## src/rtl/fetch_unit.sv

```systemverilog
// fetch_unit: sequential instruction fetch front end.
//   Keeps a byte-address PC, issues one program-memory read per cycle while
//   there is room, and buffers returned words with their addresses in a
//   2-entry FIFO for decode. A branch redirect flushes the buffer and
//   squashes the read in flight.
// Ports:
//   clk, rst                     clock, synchronous active-high reset
//   imem_addr/imem_req           read address and request strobe to memory
//   imem_data                    word returned one cycle after a request
//   branch_taken/branch_target   single-cycle redirect from execute
//   instr/instr_pc/instr_valid   FIFO head presented to decode
//   instr_ready                  decode accepts the head when high
module fetch_unit #(
  parameter int          PC_WIDTH  = 8,
  parameter int          OPD_WIDTH = 32,
  parameter int unsigned RESET_PC  = 0
) (
  input  logic                 clk,
  input  logic                 rst,
  output logic [PC_WIDTH-1:0]  imem_addr,
  output logic                 imem_req,
  input  logic [31:0]          imem_data,
  input  logic                 branch_taken,
  input  logic [PC_WIDTH-1:0]  branch_target,
  output logic [31:0]          instr,
  output logic [OPD_WIDTH-1:0] instr_pc,
  output logic                 instr_valid,
  input  logic                 instr_ready
);

  logic [PC_WIDTH-1:0]       pc_q, pc_d;
  logic [1:0]                count_q, count_d;
  logic                      inflight_q, inflight_d;
  logic [PC_WIDTH-1:0]       inflight_pc_q, inflight_pc_d;
  logic                      rd_ptr_q, rd_ptr_d;
  logic [1:0][31:0]          buf_data_q, buf_data_d;
  logic [1:0][PC_WIDTH-1:0]  buf_pc_q, buf_pc_d;

  logic                      pop_s;
  logic                      wr_ptr_s;
  logic [2:0]                occupancy_s;
  logic [PC_WIDTH-1:0]       target_s;

  // Word-align the redirect target (low two bits forced to zero).
  assign target_s = branch_target & ~PC_WIDTH'(3);

  // Write slot sits one past the head when a single entry is held.
  assign wr_ptr_s = rd_ptr_q ^ count_q[0];

  // Valid is suppressed during reset so nothing is handed over that cycle.
  assign instr_valid = (count_q != 2'd0) && !rst;
  assign pop_s       = instr_valid && instr_ready;

  // Entries held plus the word on its way, less what leaves this cycle; a new
  // request is only allowed if its word is guaranteed a free slot.
  assign occupancy_s = {1'b0, count_q} + {2'b00, inflight_q} - {2'b00, pop_s};
  assign imem_req    = !rst && !branch_taken && (occupancy_s < 3'd2);
  assign imem_addr   = pc_q;

  // Head of the FIFO, forced to zero while it is empty.
  assign instr    = (count_q != 2'd0) ? buf_data_q[rd_ptr_q] : 32'd0;
  assign instr_pc = (count_q != 2'd0) ? OPD_WIDTH'(buf_pc_q[rd_ptr_q]) : '0;

  // Next-state logic: redirect flush, or normal issue/push/pop.
  always_comb begin
    pc_d          = pc_q;
    count_d       = count_q;
    inflight_d    = imem_req;
    inflight_pc_d = pc_q;
    rd_ptr_d      = rd_ptr_q;
    buf_data_d    = buf_data_q;
    buf_pc_d      = buf_pc_q;
    if (branch_taken) begin
      // Redirect wins over any pop and squashes the word in flight.
      pc_d       = target_s;
      count_d    = 2'd0;
      inflight_d = 1'b0;
      rd_ptr_d   = 1'b0;
    end else begin
      if (imem_req) begin
        pc_d = pc_q + PC_WIDTH'(4);
      end else begin
        pc_d = pc_q;
      end
      if (inflight_q) begin
        buf_data_d[wr_ptr_s] = imem_data;
        buf_pc_d[wr_ptr_s]   = inflight_pc_q;
      end else begin
        buf_data_d = buf_data_q;
      end
      if (pop_s) begin
        rd_ptr_d = ~rd_ptr_q;
      end else begin
        rd_ptr_d = rd_ptr_q;
      end
      count_d = count_q + {1'b0, inflight_q} - {1'b0, pop_s};
    end
  end

  // State registers with synchronous reset; reset also drops the read in flight.
  always_ff @(posedge clk) begin
    if (rst) begin
      pc_q          <= PC_WIDTH'(RESET_PC);
      count_q       <= 2'd0;
      inflight_q    <= 1'b0;
      inflight_pc_q <= '0;
      rd_ptr_q      <= 1'b0;
      buf_data_q    <= '0;
      buf_pc_q      <= '0;
    end else begin
      pc_q          <= pc_d;
      count_q       <= count_d;
      inflight_q    <= inflight_d;
      inflight_pc_q <= inflight_pc_d;
      rd_ptr_q      <= rd_ptr_d;
      buf_data_q    <= buf_data_d;
      buf_pc_q      <= buf_pc_d;
    end
  end

endmodule

```

## config.mk

```make
export PLATFORM = ihp-sg13g2
export DESIGN_NAME = fetch_unit
export DESIGN_NICKNAME = d
export VERILOG_FILES = /design/src/rtl/fetch_unit.sv
export SDC_FILE = /design/constraint.sdc
export NUM_CORES = 1
export LEC_CHECK = 0
export BUFFER_PORTS_ARGS = -buffer_cell sg13g2_buf_2
export CORE_ASPECT_RATIO = 0.5
export CORE_MARGIN = 25
export CORE_UTILIZATION = 55
export CTS_CLUSTER_SIZE = 7
export DETAILED_ROUTE_END_ITERATION = 7
export PLACE_DENSITY = 0.88
export RECOVER_POWER = 100
export SYNTH_ARGS = -nofsm -noshare
export SYNTH_HDL_FRONTEND = slang
export SYNTH_SLANG_ARGS = --single-unit
```

## constraint.sdc

```tcl
create_clock -name clk -period 1.3 [get_ports clk]
set_input_delay 0.195 -clock clk [delete_from_list [all_inputs] [get_ports clk]]
set_output_delay 0.195 -clock clk [all_outputs]
set_load 0.005 [all_outputs]
```

# Word level (Yosys, flattened, before mapping)
# Index checks and enable logic that the tools add are counted.
# op_classes
reduce_logical	11
eq_ne	0
magnitude_cmp	4
mux	14
div	0
bitwise_logic	3
mul	0
addsub	5
shifts	0
# ops
operator	count
$mux W32	4
$bwmux W64	1
$mux W8	6
$demux W32 S1	1
$bwmux W16	1
$add A8 B3 Y8 const B	1
$demux W8 S1	1
$logic_and A1 B1 Y1	5
$lt A1 B2 Y1 const B	2
$reduce_bool A2 Y1	2
$add A2 B1 Y3	1
$lt A3 B2 Y1 const B	1
$sub A3 B1 Y3	1
$add A2 B1 Y2	1
$logic_not A1 Y1	2
$not A1 Y1	2
$reduce_and A2 Y1	1
$reduce_or A2 Y1	1
$sub A2 B1 Y2	1
$ge A1 B1 Y1 const B	1
$xor A1 B1 Y1	1
# word_totals
memories	0
output_inout_bits	74
ram_bits	0
inputBits	44
regBits	100
word_cells	47
latchBits	0
mem_bits_ro	0

# Logic depth before layout (Yosys ltp)
# Gate-level depths: netlist of run 1.
# logic_depth
word_depth	8
mapped_depth	7
depth_no_buf	4

# Worst setup path after synthesis of run 1
# OpenSTA, ideal clock, no wires.
# synth_timing
path_type	reg2reg
from	reg count_q[0]
to	reg pc_q[2], in the netlist imem_addr[2]
path_buffers	2
required_ps	1162
path_slack_ps	404
arrival_ps	758
stages_incl_launch_ff	7
setup_ps	138
cell_sequence	dfrbpq_1 > buf_16 > nor2b_2 > o21ai_1 > buf_4 > a21o_1 > a221oi_1
# synth_via
elab_chain_len	7
word_cells_on_any_way	8
# synth_rtl
element	line	text
start, declared	32	logic [1:0] count_q, count_d;
start signal, assigned	112	count_q <= count_d;
parallel branches: the longest is 3 deep, another holds $add A2 B1 Y3	-	
$sub A3 B1 Y3 *	56	assign occupancy_s = {1'b0, count_q} + {2'b00, inflight_q} - {2'b00, pop_s};
$lt A3 B2 Y1 *	57	assign imem_req = !rst && !branch_taken && (occupancy_s < 3'd2);
$logic_and A1 B1 Y1 *	57	
$reduce_bool A2 Y1 (no source line) *	-	
end signal, assigned	103	pc_q <= PC_WIDTH'(RESET_PC);
end signal, assigned	111	pc_q <= pc_d;
end, declared	31	logic [PC_WIDTH-1:0] pc_q, pc_d;
# Mark *: on every way between the ends.
# A chain may end at the register's enable or synchronous reset.

# Worst setup path in the final report of run 1
# layout_timing
from	reg rd_ptr_q
to	out instr[22]
# layout_via
elab_chain_len	3
# layout_rtl
element	line	text
start, declared	35	logic rd_ptr_q, rd_ptr_d;
start signal, assigned	115	rd_ptr_q <= rd_ptr_d;
$mux W32 (not written as such) (2 in a row)	61	assign instr = (count_q != 2'd0) ? buf_data_q[rd_ptr_q] : 32'd0;
$mux W32	61	
end, declared	25	output logic [31:0] instr,
# No other way between the ends. The select of a mux whose other input is x is not followed.

==> results of run 1 <==
## through the flow
stage	setup TNS, ns	setup slack [ns]
2_1_floorplan	0	0.404
3_3_place_gp	0	0.163
3_5_place_dp	0	0.117
4_1_cts	0	0.000197
5_1_grt	-0.201	-0.0300
6_report	0	0.0355
## layout make-up
cell class / instances / share of cell area
repair buffers: 162 / 0.135
clock buffers: 17 / 0.0664
inverters: 5 / 0.00241
flip-flops and latches: 92 / 0.400
tie cells: 120 / 0.0772
clock inverters: 4 / 0.00193
multi-input cells: 418 / 0.317
## cell families after synthesis
family                 Yosys count
AND/OR/NAND/NOR                283
AO/OA/AOI/OAI                  131
flip-flops                      92
buffers and inverters           80
XOR/XNOR                         4
other                            2
## power by group
part	switching, mW	internal [mW]
logic	0.192	0.115
registers	0.0295	3.91
clock network	0.843	1.85
total	1.06	5.87
## registers in the layout, summed over array words and instances (netlist names)
signal and cells:
buf_data_q 64, buf_pc_q 12, imem_addr 6, inflight_pc_q 6, count_q 2, inflight_q 1, rd_ptr_q 1
## routing by layer
layer / GRT usage / vias up / wire length [um]
Metal5: 0 / - / 0
Metal4: 0.00286 / 0 / 756
Metal3: 0.112 / 106 / 7570
Metal2: 0.205 / 1929 / 10700
Metal1: - / 2297 / -
## path summary, 6_finish.rpt
kind                          startpoint                          end  slack [ns]  depth (start not counted)
min                         imem_data[8]   buf_data_q[8]$_SDFFE_PP0P_        0.07                          3
max reg2reg        rd_ptr_q$_SDFFE_PP0P_  buf_data_q[15]$_SDFFE_PP0P_        0.12                          7
min reg2reg  inflight_pc_q[2]$_SDFF_PP0_    buf_pc_q[10]$_SDFFE_PP0P_        0.29                          2
max                rd_ptr_q$_SDFFE_PP0P_                    instr[22]        0.04                          6
## cell usage after synthesis (3+ instances only)
cell type / n / share of area
nand2_1: 194 / 0.16
a21oi_1: 124 / 0.12
dfrbpq_1: 92 / 0.50
buf_1: 45 / 0.036
nand2b_1: 40 / 0.040
buf_8: 14 / 0.037
nor2_1: 12 / 0.0097
buf_2: 11 / 0.011
nor2b_1: 6 / 0.0060
inv_1: 5 / 0.0030
nor4_1: 5 / 0.0060
nor4_2: 5 / 0.012
o21ai_1: 4 / 0.0040
and2_1: 3 / 0.0030
and4_1: 3 / 0.0048
buf_4: 3 / 0.0048
nor2_2: 3 / 0.0036
or2_1: 3 / 0.0030
## critical path, stage by stage, from the launching register on
cell      delay, ns
dfrbpq_2       0.22
buf_1          0.10
buf_2          0.10
buf_4          0.11
nand2_1        0.07
a21oi_1        0.08
buf_2          0.10
## what timing repair did
item / 4_1_cts / 5_1_grt
resized for setup: 13 / 19
endpoints found under the setup margin: 34 / 36
setup buffers: 4 / 0
gates cloned: 0 / 0
pin swaps: 4 / 3
==> flow_metrics.tcl, run 1 <==
set metrics [dict create \
    fin_skew_ns 0.00853 \
    yosys_register_bits 92 \
    rows 23 \
    hpwl_um 14800 \
    grt_setup_unrepaired "yes" \
    totalPowerFinal_mw 6.94 \
    yosysSeqAreaShare 0.500 \
    drc 0 \
    drv_cap 0 \
    area_delta_synth_final_pct 25.2 \
    fin_area_sq_um 11300 \
    layout_commonest_cell "nand2_1" \
    overflow 0 \
    dr.pass1.iters 4 \
    grt_pass1_wl_um 29100 \
    drive_above_1_share 0.167 \
    postCtsHoldBufs 0 \
    whs_ns 0.0750 \
    cts_tree "built" \
    grt_max_degree 17 \
    synth_cell_type_count 33 \
    syn_area_per_cell_sq_um 15.2 \
    dr_total_vias 4332 \
    min_period_ns 1.26 \
    cts_sinks 92 \
    status "finished with violations" \
    io_pins 118 \
    finalNetCount 860 \
    final_max_slew_viol_count 0 \
    hp-class "in -> reg" \
    fill_cells 717 \
    wirelength_um 19000 \
    synth_area_sq_um 9010 \
    die_w_um 231 \
    antenna_left 0 \
    synth-compound-area-share 0.133 \
    cts_buffer_depth 2 \
    register_area_sq_um 4510 \
    synth-xor-area-share 0.00644 \
    cts-root-buf "buf_8" \
    post_drt_wl_per_cell_um 23.2 \
    initial_core_util 0.574 \
    cts_buffers 17 \
    violations "max-fanout violations" \
    synth_comb_area_leader "simple AND/OR/NAND/NOR gates" \
    via_per_inst 5.30 \
    n_antenna_cell 0 \
    synth_warnings 1 \
    clock_latency_ns 0.30 \
    finalWeightedCongestion 0.518 \
    port_buffers 87 \
    multiInputGateArea_sq_um 3570 \
    critPathLaunchType "register" \
    vdd_drop_max_mv 21.3 \
    dp_cells 794 \
    path_max_fanout 8 \
    worstMarginPinSlew_ns 0.214 \
    final_cell_mix "193 x nand2_1, 123 x a21oi_1, 92 x tiehi" \
    dpl_cell_area_sq_um 10400 \
    final_util 0.719 \
    synthCells 592 \
    critPathCaptureType "output port" \
    finalHoldViolCount 0 \
    synth_top_flop_cell "dfrbpq_1" \
    max_freq_ghz 0.791 \
    die-area_sq_um 32500 \
    p_leak_nw 345 \
    arrival_ns 1.07 \
    required_ns 1.11 \
    core_sq_um 15700 \
    path_clk_slew_ns 0.03 \
    well_tap_count 0 \
    synthMuxAreaShare 0 \
    power_density_nw_per_um2 615 \
    finalCritPeriodShare 0.973 \
    yosys.area_share.simple 0.257 \
    setup_viol_count_final 0 \
    worst-setup-path-type "reg -> out" \
    htree_num_levels 4 \
    antenna_found_initial 0 \
    drt-initial-drc-count 347 \
    relSlewSlack 0.915 \
    fanout_violations 1 \
    grtUsageTotal 0.0770 \
    stdcell_count 818 \
    die_y_um 141 \
    grt_pass1_vias 4430 \
]
No activity file was read; power rests on OpenSTA's default activity.
==> inputs of run 2 (changes only) <==
==> constraint.sdc (replaced) <==
create_clock -name clk -period 1.3 [get_ports clk]
set_input_delay 0.065 -clock clk [delete_from_list [all_inputs] [get_ports clk]]
set_output_delay 0.065 -clock clk [all_outputs]
set_load 0.005 [all_outputs]
==> run 2 against run 1 <==
  * The run still ends with max-fanout violations unresolved
  * Sequential share of layout area decreased by 1.9 points
  * Total power increased by 1.5%
  * Clock skew decreased by 0.00088 ns
  * Fmax increased by 1.9%
  * Largest power group unchanged
  * Highest routed layer unchanged
==> flow_metrics.tcl, run 2 (same netlist as run 1, synthesis figures left out) <==
set metrics [dict create \
    post_drt_wl_per_cell_um 24.3 \
    p_leak_nw 325 \
    path_cells "buf_1 -> xnor2_1 -> nor2_2 -> buf_2 -> buf_1 -> nand2_1 -> a21oi_1" \
    critPathLaunchType "register" \
    dr.pass1.iters 4 \
    violations "max-fanout violations" \
    dp_cells 791 \
    hp-class "in -> reg" \
    via_per_inst 5.40 \
    path_clk_slew_ns 0.03 \
    n_antenna_cell 0 \
    dr_total_vias 4625 \
    finalNetCount 898 \
    arrival_ns 1.41 \
    cts_sinks 92 \
    worst-setup-path-type "reg -> reg" \
    die_y_um 141 \
    cts_buffer_depth 2 \
    netSwitchingFraction 0.157 \
    wirelength_um 20800 \
    wl_metal4_um 896 \
    overflow 0 \
    path_max_fanout 8 \
    io_pins 118 \
    cts_buffers 17 \
    cts-root-buf "buf_8" \
    drt-initial-drc-count 436 \
    timing.critical_path.mode_cell "buf_1" \
    grt_pass1_vias 4619 \
    cp_top_family "buffers and inverters" \
    area_delta_synth_final_pct 31.4 \
    status "finished with violations" \
    power_density_nw_per_um2 595 \
    layout_commonest_cell "nand2_1" \
    grt_max_degree 17 \
    p_sw_mw 1.11 \
    p_clk_frac 0.385 \
    final_cell_mix "194 x nand2_1, 123 x a21oi_1, 94 x buf_2" \
    finalWeightedCongestion 0.519 \
    die-area_sq_um 32500 \
    drive_above_1_share 0.159 \
    required_ns 1.46 \
    port_buffers 87 \
    antenna_found_initial 0 \
    stdcell_count 856 \
    rows 23 \
    max_freq_ghz 0.806 \
    internal-power_mw 5.94 \
    antenna_left 0 \
    drt-metal2-wl_um 12000 \
    largest_reg_flops 64 \
    drv_cap 0 \
    worstMarginPinSlew_ns 0.215 \
    cts_tree "built" \
    clock_latency_ns 0.30 \
    top_register "buf_data_q" \
    p_seq_frac 0.559 \
    slowest_delay_ns 0.21 \
    path_buf_inv 3 \
    initial_core_util 0.574 \
    min_period_ns 1.24 \
    hpwl_um 15000 \
    combPwrFrac 0.055 \
    setup_viol_count_final 0 \
    well_tap_count 0 \
    metal3WireLength_um 7990 \
    final_max_slew_viol_count 0 \
    core_sq_um 15700 \
    finalCritPeriodShare 0.955 \
    reg.largest.list "buf_data_q: 64 flops, buf_pc_q: 12 flops" \
    grtUsageTotal 0.0840 \
    finalHoldViolCount 0 \
    relSlewSlack 0.914 \
    totalPowerFinal_mw 7.04 \
    slowest_stage "dfrbpq_2" \
    grt_pass1_wl_um 31700 \
    drc 0 \
    vdd_drop_max_mv 17.8 \
    die_w_um 231 \
    fin_skew_ns 0.00765 \
    fanout_violations 1 \
    ff2ff_setup_slack_ns 0.06 \
    critPathCaptureType "register" \
    htree_num_levels 4 \
]
[run 2: changes by cell type in the layout (fill, tap and decap cells not counted), sizes merged]
cell         delta
dlygate4sd3    +38
[run 2: per-layer routing]
| metal | track usage | vias up | part of all wire |
|---|---|---|---|
| Metal4 | 0.00327 | 0 | 0.043 |
| Metal2 | 0.231 | 2079 | 0.57 |
| Metal3 | 0.116 | 169 | 0.38 |
| Metal1 | - | 2377 | - |
| Metal5 | 0 | - | 0 |
[run 2: final cells by class]
type	count	area, sq um
Sequential cell	92	4510
Fill cell	646	3840
Multi-Input combinational cell	418	3580
Timing Repair Buffer	200	2090
Tie cell	120	871
Clock buffer	17	749
Inverter	5	27.2
Clock inverter	4	21.8
[run 2: path summary, 6_finish.rpt]
path	cells past startpoint	end	startpoint
setup / recovery	7	buf_data_q[37]$_SDFFE_PP0P_	rd_ptr_q$_SDFFE_PP0P_
hold / removal	3	imem_addr[5]$_SDFFE_PP0P_	branch_target[5]
setup reg to reg	7	buf_data_q[37]$_SDFFE_PP0P_	rd_ptr_q$_SDFFE_PP0P_
hold reg to reg	2	buf_pc_q[14]$_SDFFE_PP0P_	inflight_pc_q[6]$_SDFF_PP0_
[run 2: through the flow]
stage / worst slack [ns] / cell area, sq um / hold slack (ns) / TNS [ns] / utilization
after detailed placement: 0.106 / 10400 / 0.245 / 0 / 0.661
after global routing: -0.0101 / 11800 / 0.0170 / -0.0137 / 0.755
after CTS: 0.00366 / 11800 / 0.00580 / 0 / 0.753
final: 0.0591 / 11800 / 0.0238 / 0 / 0.755
after floorplan: 0.404 / 9870 / 0.171 / 0 / -
after global placement: 0.175 / 10400 / 0.242 / 0 / 0.661
[run 2: worst register-to-register path: stages (launching register included)]
cell	delay, ns
dfrbpq_2	0.21
buf_1	0.10
xnor2_1	0.15
nor2_2	0.12
buf_2	0.16
buf_1	0.20
nand2_1	0.10
a21oi_1	0.09
[run 2: what timing repair did]
item | in CTS | in global routing
setup endpoints to repair | 23 | 25
resized for setup | 7 | 9
pin swaps | 1 | 1
endpoints found under the hold margin | 70 | 0
hold buffers | 38 | 0
setup buffers | 3 | 3
[run 2: power by group through the flow]
stage / Sequential (mW) / Clock (mW) / Combinational (mW)
floorplan: 3.96 / 0 / 0.219
global placement: 3.97 / 0 / 0.287
detailed placement: 3.97 / 0 / 0.294
CTS: 3.94 / 2.74 / 0.370
global route: 3.94 / 2.86 / 0.428
finish: 3.94 / 2.72 / 0.388
==> inputs of run 3 (changes only) <==
==> constraint.sdc (replaced) <==
create_clock -name clk -period 1.3 [get_ports clk]
set_input_delay 0.13 -clock clk [delete_from_list [all_inputs] [get_ports clk]]
set_output_delay 0.13 -clock clk [all_outputs]
set_load 0.005 [all_outputs]
==> run 3 against run 2 <==
  * The flow still finishes with violations (max-fanout violations)
  * Via count shrank 4.0%
  * Largest power group unchanged
  * Flip-flop and latch count stayed put
  * Fmax rose by 2.1%
  * Total power shrank 0.88%
  * Critical endpoint is now instr_pc[7]
  * Non-clock buffer count down 16
==> flow_metrics.tcl, run 3 (same netlist as run 1, synthesis figures left out) <==
set metrics [dict create \
    rows 23 \
    cts_sinks 92 \
    die_w_um 231 \
    reg.largest.list "buf_data_q: 64 flops, buf_pc_q: 12 flops" \
    stdcell_count 840 \
    htree_num_levels 4 \
    drt-initial-drc-count 368 \
    port_buffers 87 \
    die-area_sq_um 32500 \
    fin_area_sq_um 11600 \
    relSlewSlack 0.914 \
    finalWeightedCongestion 0.516 \
    antenna_left 0 \
    vdd_drop_max_mv 31.3 \
    drv_cap 0 \
    dpl_cell_area_sq_um 10400 \
    dr_total_vias 4439 \
    area_delta_synth_final_pct 28.5 \
    hp-class "in -> reg" \
    drive_above_1_share 0.165 \
    well_tap_count 0 \
    critPathCaptureType "output port" \
    clock_latency_ns 0.30 \
    min_period_ns 1.22 \
    grt_pass1_wl_um 29600 \
    status "finished with violations" \
    die_y_um 141 \
    finalCritPeriodShare 0.935 \
    hpwl_um 15000 \
    dp_cells 792 \
    arrival_ns 1.09 \
    worstMarginPinSlew_ns 0.216 \
    grt_pass1_vias 4449 \
    ff2ff_setup_slack_ns 0.11 \
    post_drt_wl_per_cell_um 23.2 \
    dr.pass1.iters 4 \
    use_metal4 0.000816 \
    layout_commonest_cell "nand2_1" \
    grtUsagemetal2 0.214 \
    via_per_inst 5.28 \
    cts_buffers 17 \
    fanout_violations 1 \
    top_register "buf_data_q" \
    finalNetCount 882 \
    grtUsageTotal 0.0780 \
    wirelength_um 19500 \
    required_ns 1.17 \
    antenna_found_initial 0 \
    setup_viol_count_final 0 \
    grt_max_degree 17 \
    cts_buffer_depth 2 \
    cts-root-buf "buf_8" \
    top_usage_layer "Metal2" \
    worst-setup-path-type "reg -> out" \
    fin_skew_ns 0.00722 \
    final_util 0.738 \
    final_max_slew_viol_count 0 \
    core_sq_um 15700 \
    finalHoldViolCount 0 \
    cts_tree "built" \
    overflow 0 \
    grt.metal3_usage 0.110 \
    finalSetupTns_ns 0 \
    totalPowerFinal_mw 6.98 \
    p_leak_nw 333 \
    final_cell_mix "194 x nand2_1, 124 x a21oi_1, 93 x buf_2" \
    power_density_nw_per_um2 603 \
    n_antenna_cell 0 \
    max_freq_ghz 0.823 \
    critPathLaunchType "register" \
    initial_core_util 0.574 \
    io_pins 118 \
    drc 0 \
    path_clk_slew_ns 0.03 \
    largest_reg_flops 64 \
    path_max_fanout 5 \
    violations "max-fanout violations" \
]
==> run 3: repair_timing <==
action | CTS | global route
gates resized for setup | 9 | 12
gates cloned | 0 | 0
hold buffers | 15 | 2
pin swaps | 2 | 1
setup buffers | 5 | 5
endpoints found under the hold margin | 20 | 2
endpoints found under the setup margin | 28 | 23
==> run 3: power breakdown <==
group | switching (mW) | internal [mW] | total, mW
clock | 0.847 | 1.85 | 2.70
sequential | 0.0296 | 3.91 | 3.94
combinational | 0.199 | 0.147 | 0.346
total | 1.08 | 5.91 | 6.98
==> run 3: final timing paths <==
check | endpoint | start | cells after the start
worst min register to register | buf_pc_q[5]$_SDFFE_PP0P_ | inflight_pc_q[5]$_SDFF_PP0_ | 2
worst max register to register | buf_data_q[39]$_SDFFE_PP0P_ | inflight_q$_SDFF_PP0_ | 5
worst max-delay path | instr_pc[7] | count_q[0]$_SDFF_PP0_ | 6
worst min-delay path | buf_data_q[31]$_SDFFE_PP0P_ | imem_data[31] | 3
==> run 3: layer usage <==
| layer | vias to the layer above | share of wire | wire (um) |
|---|---|---|---|
| Metal1 | 2345 | - | - |
| Metal2 | 1958 | 0.58 | 11300 |
| Metal3 | 136 | 0.38 | 7440 |
| Metal4 | 0 | 0.042 | 810 |
| Metal5 | - | 0 | 0 |
==> run 3: critical path, cell delays in order (launching register included) <==
cell and delay, ns:
dfrbpq_1 0.22, nor2_2 0.13, buf_2 0.12, buf_2 0.08
buf_1 0.10, a21oi_1 0.05, buf_2 0.09
==> run 3: cell type report <==
cell class | instances | area (sq um)
Clock inverter | 4 | 21.8
Clock buffer | 17 | 749
Sequential cell | 92 | 4510
Timing Repair Buffer | 184 | 1820
Inverter | 5 | 27.2
Tie cell | 120 | 871
Fill cell | 690 | 4110
Multi-Input combinational cell | 418 | 3580
==> run 3: stage by stage <==
step	worst slack (ns)	hold slack (ns)
CTS	0.00196	0.000604
finish	0.0844	0.0187
global placement	0.161	0.277
global route	-0.0117	0.00211
floorplan	0.404	0.236
detailed placement	0.0796	0.284
